[src/rtl/spike_rate_counter.sv]
// Spike onset counter over a fixed clock window with a valid/ack result port.
// Ports: clk, rst_n, ena, spike_in, count_ack -> count_out, count_valid, saturated, overrun.
module spike_rate_counter #(
    parameter logic [23:0] MAX_COUNT = 24'd10_000_000,
    parameter int unsigned CNT_W     = 7
) (
    input  logic             clk,
    input  logic             rst_n,
    input  logic             ena,
    input  logic             spike_in,
    input  logic             count_ack,
    output logic [CNT_W-1:0] count_out,
    output logic             count_valid,
    output logic             saturated,
    output logic             overrun
);

    localparam logic [23:0]      LAST = MAX_COUNT - 24'd1;
    localparam logic [CNT_W-1:0] CMAX = '1;

    typedef enum logic {
        IDLE,
        FULL
    } state_e;

    state_e           state_q, state_d;
    logic             spike_q;
    logic [23:0]      timer_q, timer_d;
    logic [CNT_W-1:0] acc_q, acc_d;
    logic             sat_w_q, sat_w_d;
    logic [CNT_W-1:0] cnt_q, cnt_d;
    logic             sat_q, sat_d;
    logic             ovr_q, ovr_d;

    logic             ev;
    logic             win_end;
    logic             at_max;
    logic             clip;
    logic [CNT_W-1:0] acc_next;

    always_comb begin
        ev       = spike_in & ~spike_q & ena;
        win_end  = ena & (timer_q == LAST);
        at_max   = (acc_q == CMAX);
        clip     = ev & at_max;
        acc_next = at_max ? acc_q : acc_q + CNT_W'(ev);
    end

    // Window datapath: everything freezes while ena is low.
    always_comb begin
        timer_d = timer_q;
        acc_d   = acc_q;
        sat_w_d = sat_w_q;
        cnt_d   = cnt_q;
        sat_d   = sat_q;
        if (ena) begin
            if (win_end) begin
                // A spike on the last cycle still belongs to this window.
                timer_d = 24'd0;
                acc_d   = '0;
                sat_w_d = 1'b0;
                cnt_d   = acc_next;
                sat_d   = sat_w_q | clip;
            end else begin
                timer_d = timer_q + 24'd1;
                acc_d   = acc_next;
                sat_w_d = sat_w_q | clip;
            end
        end
    end

    // Result handshake FSM.
    always_comb begin
        state_d = state_q;
        ovr_d   = ovr_q;
        unique case (state_q)
            IDLE: begin
                if (win_end) state_d = FULL;
            end
            FULL: begin
                if (count_ack) begin
                    ovr_d = 1'b0;
                    if (!win_end) state_d = IDLE;
                end else if (win_end) begin
                    ovr_d = 1'b1;
                end
            end
            default: state_d = IDLE;
        endcase
    end

    always_ff @(posedge clk or negedge rst_n) begin
        if (!rst_n) begin
            state_q <= IDLE;
            spike_q <= 1'b0;
            timer_q <= 24'd0;
            acc_q   <= '0;
            sat_w_q <= 1'b0;
            cnt_q   <= '0;
            sat_q   <= 1'b0;
            ovr_q   <= 1'b0;
        end else begin
            state_q <= state_d;
            spike_q <= spike_in;
            timer_q <= timer_d;
            acc_q   <= acc_d;
            sat_w_q <= sat_w_d;
            cnt_q   <= cnt_d;
            sat_q   <= sat_d;
            ovr_q   <= ovr_d;
        end
    end

    assign count_out   = cnt_q;
    assign count_valid = (state_q == FULL);
    assign saturated   = sat_q;
    assign overrun     = ovr_q;

endmodule
[config.mk]
export PLATFORM = ihp-sg13g2
export DESIGN_NAME = spike_rate_counter
export DESIGN_NICKNAME = d
export VERILOG_FILES = /design/src/rtl/spike_rate_counter.sv
export SDC_FILE = /design/constraint.sdc
export NUM_CORES = 1
export LEC_CHECK = 0
export ABC_AREA = 1
export CELL_PAD_IN_SITES_DETAIL_PLACEMENT = 2
export CELL_PAD_IN_SITES_GLOBAL_PLACEMENT = 2
export CORE_MARGIN = 20
export CORE_UTILIZATION = 37
export DETAILED_ROUTE_END_ITERATION = 12
export DONT_BUFFER_PORTS = 1
export HOLD_SLACK_MARGIN = 0.05
export PLACE_DENSITY = 0.86
export SLEW_MARGIN = 15
export SYNTH_ARGS = -nofsm -noshare
export SYNTH_HDL_FRONTEND = slang
export SYNTH_SLANG_ARGS = --single-unit
[constraint.sdc]
create_clock -name clk -period 1.55 [get_ports clk]
set_clock_uncertainty 0.05 [all_clocks]
set_input_delay 0.0775 -clock clk [delete_from_list [all_inputs] [get_ports clk]]
set_output_delay 0.0775 -clock clk [all_outputs]
set_load 0.05 [all_outputs]
==> metrics.cfg, run 1 <==
[flow_run]
cap_violations = 0

[detailed_routing]
route.metal3.wl_um = 2870
wl_um = 7550
via_per_inst = 6.00
first_pass_iters = 4
wire_per_inst_um = 27.8
routedLengthmetal2_um = 4620
route.metal4.wl_um = 66
vias = 1632
drt_iter0_drc = 80
drc = 0
antenna_left = 0

[floorplanning]
die_h_um = 140
tap_cells = 0
die_w_um = 140
core_area_sq_um = 9390
num_rows = 25
io_pins = 15
die_area_sq_um = 19500
initial_core_util = 0.391

[yosys]
syn_inst = 224
synth_common_cells = dfrbpq_1, inv_1, nand2_1
yosys.area.top_type = dfrbpq_1
ys_types = 21
synth.cell_area_sq_um = 3670
post-synth-top-count-cell = dfrbpq_1
synth_top_area_frac = 0.573
syn_area_per_cell_sq_um = 16.4
yosysWarnings = 1
synth_nets = 229
yosysSeqAreaShare = 0.573
synth_flop_cell = dfrbpq_1
synth_area_leaders = dfrbpq_1, nand2_1, nor2_1, xnor2_1, inv_1
synth_seq_cells = 43

[cells_and_area]
final_nets = 274
antennaDiodeCount = 0
finalNonFillerCells = 272
final_cell_area_sq_um = 4180
post-route-util = 0.445
drive_above_1_share = 0.114
nFillCells = 626
syn2layout_area_growth_pct = 13.8

[clocking]
clock_sinks = 43
clk_path_buf_depth = 2
cts-buffers-inserted = 9
tritoncts = built
clkLatencyLatePin_ps = 230
clk_pin_slew_ps = 50
root_buffer = buf_4
cts_max_level = 3

[worst_setup_path]
r2r_start = timer_q[0]
worstSetupPathType = reg2reg
ff2ff_setup_slack_ps = -6
startpoint_type = flop
cp.arrival_ps = 1620
cp_max_fo = 4
worst_setup_path_end_kind = flop
worstReg2RegEnd = timer_q[22]
reg2regPathDepth = 9
cp.required_ps = 1610

[hold_path]
hold_end = acc_q[0]
hold_depth = 4
holdCritStartpoint = ena
hold_path_class = in2reg

[timing]
drv_fanout = 0
clock.fmax_mhz = 643
slew_headroom = 0.882
finalWorstSetupSlack_ps = -5.75
rsz0062_at_grt = true
final_max_slew_viol_count = 0
final-hold-violation-count = 0
setup_viol = 1
min_period_ps = 1560
fin_crit_sh = 1.00
tightest_slew_ps = 297

[power]
max-vdd-ir-drop_v = 0.00396
p_per_area_nw_per_um2 = 620
power.leakage_uw = 0.335

[status]
violations = setup timing
status = complete, but fails checks

[global_route]
antenna_found_initial = 0
globalRouteOverflowTotal = 0
grt_pass1_wl_um = 11100
grtUsageTotal = 0.0507
first_global_vias = 1766
grt_max_degree = 44

[placed_design]
numPlacedInstances = 231
hpwlAfterDp_um = 5010
gp_congestion = 0.462
preCtsSetupSlack_ps = 36.4
place.port_buffers = 0
placed_cell_area_sq_um = 3730

[layout make-up]
class	instances	area (sq um)	share of cell area
repair buffers	35	308	0.0738
flip-flops and latches	43	2110	0.505
inverters	32	176	0.0421
multi-input cells	148	1430	0.341
clock buffers	9	131	0.0312
clock inverters	5	27.2	0.00651
[sequential cells by signal (all words and copies together) (netlist names)]
signal	count
acc_q	7
overrun	1
spike_q	1
count_valid	1
saturated	1
count_out	7
timer_q	24
sat_w_q	1
[per-layer routing]
metal	GRT usage	up-vias	part of all wire
Metal5	0	-	0
Metal2	0.134	759	0.61
Metal3	0.0760	9	0.38
Metal4	0	0	0.0087
Metal1	-	864	-
[kinds of logic after synthesis]
logic type | count (synthesis) | share of synthesized area
buf+inv | 33 | 0.0494
flops | 43 | 0.573
xor+xnor | 16 | 0.0632
compound gates | 31 | 0.0775
simple gates | 101 | 0.237
[per-stage QoR]
stage | TNS [ps] | hold WS, ps | power [uW]
after detailed placement | 0 | 60.6 | 2060
after global placement | 0 | 60.7 | 2030
after CTS | 0 | 63.1 | 2550
after global routing | -588 | 73.1 | 2690
after floorplan | 0 | 59.7 | 1990
final | -5.75 | 77.7 | 2590
[placed cells by master, fill, tap and decap left out, types with 11 or more instances in the layout]
cell type and count:
a21oi_1 16, nand2_1 28, dfrbpq_1 39, o21ai_1 14, xnor2_1 13, buf_1 27
buf_4 11, inv_1 36, nor2_1 25, nand4_1 12
[worst max-delay path by stage]
stage / slack (ps) / depth (start not counted) / end / from
6_report: -6 / 9 / timer_q[22] / timer_q[0]
5_1_grt: -130 / 9 / timer_q[22] / timer_q[1]
4_1_cts: 6 / 8 / timer_q[13] / timer_q[0]
3_5_place_dp: 40 / 8 / timer_q[13] / timer_q[1]
3_3_place_gp: 110 / 9 / timer_q[14] / timer_q[0]
2_1_floorplan: 20 / 8 / timer_q[22] / timer_q[1]
[critical path, cell delays in order (launching register included)]
cell,delay [ps]
dfrbpq_2,210
nand2_2,50
nor2_2,80
nand4_1,170
nor3_2,150
nand4_1,140
buf_2,140
nor3_2,170
nand3_1,170
xnor2_1,120
[what timing repair did]
item                                    CTS  global route
hold buffers                              4             0
hold endpoints to repair                 61             0
resized for setup                         0            16
endpoints found under the setup margin    0            13
setup buffers                             0            13
[report_power, final]
part / total, uW / switching [uW] / internal (uW)
Combinational: 301 / 170 / 131
Sequential: 1810 / 80.3 / 1730
Clock: 478 / 255 / 223
Total: 2590 / 505 / 2090
No activity file was read; power rests on OpenSTA's default activity.
==> run 2: changes to the inputs <==
--- a/config.mk
+++ b/config.mk
@@ -9,11 +9,11 @@
 export CELL_PAD_IN_SITES_DETAIL_PLACEMENT = 2
 export CELL_PAD_IN_SITES_GLOBAL_PLACEMENT = 2
 export CORE_MARGIN = 20
-export CORE_UTILIZATION = 37
+export CORE_UTILIZATION = 30
 export DETAILED_ROUTE_END_ITERATION = 12
 export DONT_BUFFER_PORTS = 1
 export HOLD_SLACK_MARGIN = 0.05
-export PLACE_DENSITY = 0.86
+export PLACE_DENSITY = 0.74
 export SLEW_MARGIN = 15
 export SYNTH_ARGS = -nofsm -noshare
 export SYNTH_HDL_FRONTEND = slang
==> metrics.cfg, run 2 (synthesized netlist as in run 1, its figures left out) <==
[floorplanning]
num_rows = 28
io_pins = 15
die_area_sq_um = 22700
core_area_sq_um = 11700
initial_core_util = 0.314
tap_cells = 0
die_w_um = 151
die_h_um = 151

[flow_run]
cap_violations = 0

[cells_and_area]
syn2layout_area_growth_pct = 11.5
largest_reg_flops = 24
final_common_cell = dfrbpq_1
nFillCells = 812
final_nets = 265
final_cell_area_sq_um = 4100
antennaDiodeCount = 0
drive_above_1_share = 0.0798
top_register = timer_q
final_cell_mix = dfrbpq_1, inv_1, nand2_1

[timing]
fin_crit_sh = 0.933
tightest_slew_ps = 315
finalWorstSetupSlack_ps = 104
clock.fmax_mhz = 692
min_period_ps = 1450
slew_headroom = 0.874
finalSetupTns_ps = 0
final_max_slew_viol_count = 0
final-hold-violation-count = 0
drv_fanout = 0
setup_viol = 0

[detailed_routing]
vias = 1593
antenna_left = 0
drt_iter0_drc = 61
wl_um = 6900
wire_per_inst_um = 26.2
first_pass_iters = 4
via_per_inst = 6.06
drc = 0

[clocking]
cts_max_level = 3
root_buffer = buf_4
tritoncts = built
clk_pin_slew_ps = 50
clock_sinks = 43
cts-buffers-inserted = 9
clk_path_buf_depth = 2
clkLatencyLatePin_ps = 230

[power]
max-vdd-ir-drop_v = 0.00608
p_per_area_nw_per_um2 = 625
power.leakage_uw = 0.479

[hold_path]
hold_end = saturated
hold_depth = 5
holdCritStartpoint = ena
hold_path_class = in2reg

[worst_setup_path]
worstReg2RegEnd = count_out[2]
worstSetupPathType = reg2reg
reg2regPathDepth = 10
ff2ff_setup_slack_ps = 100
r2r_start = timer_q[1]
cp.required_ps = 1600
cp_max_fo = 5
startpoint_type = flop
worst_setup_path_end_kind = flop
cp.arrival_ps = 1500

[placed_design]
preCtsSetupSlack_ps = 50.8
gp_congestion = 0.463
hpwlAfterDp_um = 4700
placed_cell_area_sq_um = 3740
place.port_buffers = 0

[global_route]
grtUsageTotal = 0.0417
globalRouteOverflowTotal = 0
grt_pass1_wl_um = 10500
antenna_found_initial = 0
grt_max_degree = 44
first_global_vias = 1745

[status]
status = finished clean

-- run 2: cell count changes in the layout (fill, tap and decap cells not counted), moves of 2 or more --
cell,before,now
dfrbpq_2,4,0
buf_4,11,9
dfrbpq_1,39,43
nand2_2,5,2
nand2_1,28,31
buf_1,27,20
-- run 2: what timing repair did --
| item | 4_1_cts | 5_1_grt |
|---|---|---|
| hold buffers | 5 | 0 |
| setup buffers | 0 | 1 |
| resized for setup | 0 | 7 |
| setup endpoints to repair | 0 | 13 |
| endpoints found under the hold margin | 62 | 0 |
-- run 2: stage by stage --
stage                util  hold WS (ps)  std cells  total power, uW
finish              0.351           180        263             2560
global route        0.351           188        263             2670
CTS                 0.341           177        252             2580
detailed placement  0.320          60.6        233             2060
global placement    0.320          60.6        233             2040
floorplan               -          59.7        224             1990
-- run 2: how the worst max path moves through the flow --
stage	startpoint	end	slack, ps
6_report	timer_q[1]	count_out[2]	100
5_1_grt	timer_q[1]	count_out[2]	-20
4_1_cts	ena	count_out[4]	4
3_3_place_gp	timer_q[1]	timer_q[14]	150
2_1_floorplan	timer_q[1]	timer_q[22]	20
3_5_place_dp	spike_q	count_out[4]	50
-- run 2: critical path, stage by stage, from the launching register on --
cell and delay, ps:
dfrbpq_1 220, nand2_2 70, nor2_2 80, nand4_1 150, buf_1 110, buf_1 110
inv_1 60, nand2_1 90, buf_1 140, buf_1 130, o21ai_1 100
-- run 2: cell type report --
type                    instances  area, sq um  share of cell area
multi-input cells             148         1420               0.347
repair buffers                 26          236              0.0576
flip-flops and latches         43         2110               0.514
clock buffers                   9          131              0.0319
inverters                      32          174              0.0425
clock inverters                 5         27.2             0.00664
-- run 2: metal layers --
metal / global-route usage / vias up / routed length (um)
Metal5: 0 / - / 0
Metal4: 0 / 0 / 20
Metal3: 0.0686 / 4 / 3040
Metal2: 0.102 / 739 / 3840
Metal1: - / 850 / -
-- run 2: report_power, final --
part / total, uW / internal [uW] / switching, uW
combinational: 267 / 113 / 154
sequential: 1800 / 1720 / 78.3
clock: 492 / 223 / 268
total: 2560 / 2060 / 500
==> run 3: changes to the inputs <==
--- a/config.mk
+++ b/config.mk
@@ -6,14 +6,12 @@
 export NUM_CORES = 1
 export LEC_CHECK = 0
 export ABC_AREA = 1
-export CELL_PAD_IN_SITES_DETAIL_PLACEMENT = 2
-export CELL_PAD_IN_SITES_GLOBAL_PLACEMENT = 2
 export CORE_MARGIN = 20
 export CORE_UTILIZATION = 30
 export DETAILED_ROUTE_END_ITERATION = 12
 export DONT_BUFFER_PORTS = 1
 export HOLD_SLACK_MARGIN = 0.05
-export PLACE_DENSITY = 0.74
+export PLACE_DENSITY = 0.56
 export SLEW_MARGIN = 15
 export SYNTH_ARGS = -nofsm -noshare
 export SYNTH_HDL_FRONTEND = slang
==> metrics.cfg, run 3 (synthesized netlist as in run 1, its figures left out) <==
[cells_and_area]
final_nets = 264
antennaDiodeCount = 0
final_common_cell = dfrbpq_1
largest_reg_flops = 24
nFillCells = 765
syn2layout_area_growth_pct = 11.8
finalNonFillerCells = 262
multi_input_area_sq_um = 1390
top_register = timer_q
seq_area_sq_um = 2110
final_cell_mix = dfrbpq_1, inv_1, nand2_1
drive_above_1_share = 0.0573

[placed_design]
hpwlAfterDp_um = 3900
numPlacedInstances = 230
gp_congestion = 0.456
place.port_buffers = 0

[timing]
rsz0062_at_grt = true
final_max_slew_viol_count = 0
final-hold-violation-count = 0
drv_fanout = 0
min_period_ps = 1470
slew_headroom = 0.894
finalSetupTns_ps = 0
fin_crit_sh = 0.950
clock.fmax_mhz = 679
tightest_slew_ps = 266
setup_viol = 0

[global_route]
grt_pass1_wl_um = 8860
globalRouteOverflowTotal = 0
antenna_found_initial = 0
grtUsageTotal = 0.0360
grt_max_degree = 44
first_global_vias = 1514

[detailed_routing]
routedLengthmetal2_um = 2800
route.metal4.wl_um = 86
drt_iter0_drc = 32
wire_per_inst_um = 22.0
vias = 1537
route.metal3.wl_um = 2890
wl_um = 5770
first_pass_iters = 4
via_per_inst = 5.87
antenna_left = 0
drc = 0

[worst_setup_path]
r2r_start = timer_q[0]
cp_max_fo = 4
cp.required_ps = 1610
worstSetupPathType = reg2reg
startpoint_type = flop
crit_start = timer_q[0]
reg2regPathDepth = 9
cp.arrival_ps = 1530
worst_setup_path_end_kind = flop

[clocking]
clkLatencyLatePin_ps = 230
cts-buffers-inserted = 9
root_buffer = buf_4
tritoncts = built
clock_sinks = 43
clk_path_buf_depth = 2
cts_max_level = 3
clk_pin_slew_ps = 50

[hold_path]
hold_depth = 6
hold_path_class = in2reg
holdCritStartpoint = ena

[floorplanning]
die_h_um = 151
tap_cells = 0
num_rows = 28
core_area_sq_um = 11700
die_w_um = 151
initial_core_util = 0.314
io_pins = 15
die_area_sq_um = 22700

[power]
power.leakage_uw = 0.486
max-vdd-ir-drop_v = 0.00749
total_power_uw = 2560
p_per_area_nw_per_um2 = 624

[status]
status = finished clean

[flow_run]
cap_violations = 0

## run 3: final timing paths
check | slack [ps] | end
min in group asynchronous | 430 | timer_q[3]
max in group asynchronous | 440 | timer_q[0]
worst max-delay path | 80 | timer_q[12]
worst min-delay path | 70 | timer_q[23]
worst max register to register | 80 | timer_q[12]
worst min register to register | 240 | timer_q[6]
## run 3: through the flow
step | worst slack (ps) | area (sq um) | util | hold slack, ps
finish | 77.2 | 4110 | 0.352 | 70.3
global route | -32.5 | 4110 | 0.352 | 71.2
CTS | 3.97 | 4060 | 0.347 | 50.2
detailed placement | 123 | 3720 | 0.318 | 60.4
global placement | 147 | 3720 | 0.318 | 60.3
floorplan | 21.4 | 3670 | - | 59.7
## run 3: layer usage
layer,vias up,GRT usage,share of wire
Metal5,-,0,0
Metal4,0,0,0.015
Metal3,18,0.0663,0.50
Metal2,675,0.0788,0.48
Metal1,844,-,-
## run 3: critical path, cell delays in order, from the launching register on
cell	delay (ps)
dfrbpq_1	220
nand2_1	80
nor2_2	80
nand4_1	140
buf_1	150
inv_1	60
nand3_1	80
dlygate4sd3_1	420
inv_1	40
nor3_1	40
## run 3: power by group
part | internal, uW | switching (uW) | total (uW)
logic | 138 | 138 | 276
registers | 1720 | 81.5 | 1810
clock network | 223 | 256 | 480
## run 3: area by class of cell
type                            instances  area share
Sequential cell                        43       0.513
Multi-Input combinational cell        148       0.338
Clock buffer                            9      0.0318
Timing Repair Buffer                   25      0.0680
Inverter                               32      0.0424
Clock inverter                          5     0.00663
## run 3: what timing repair did
item,4_1_cts,5_1_grt
hold buffers,11,0
setup endpoints to repair,0,11
setup buffers,0,0
hold endpoints to repair,64,0
gates resized for setup,0,2
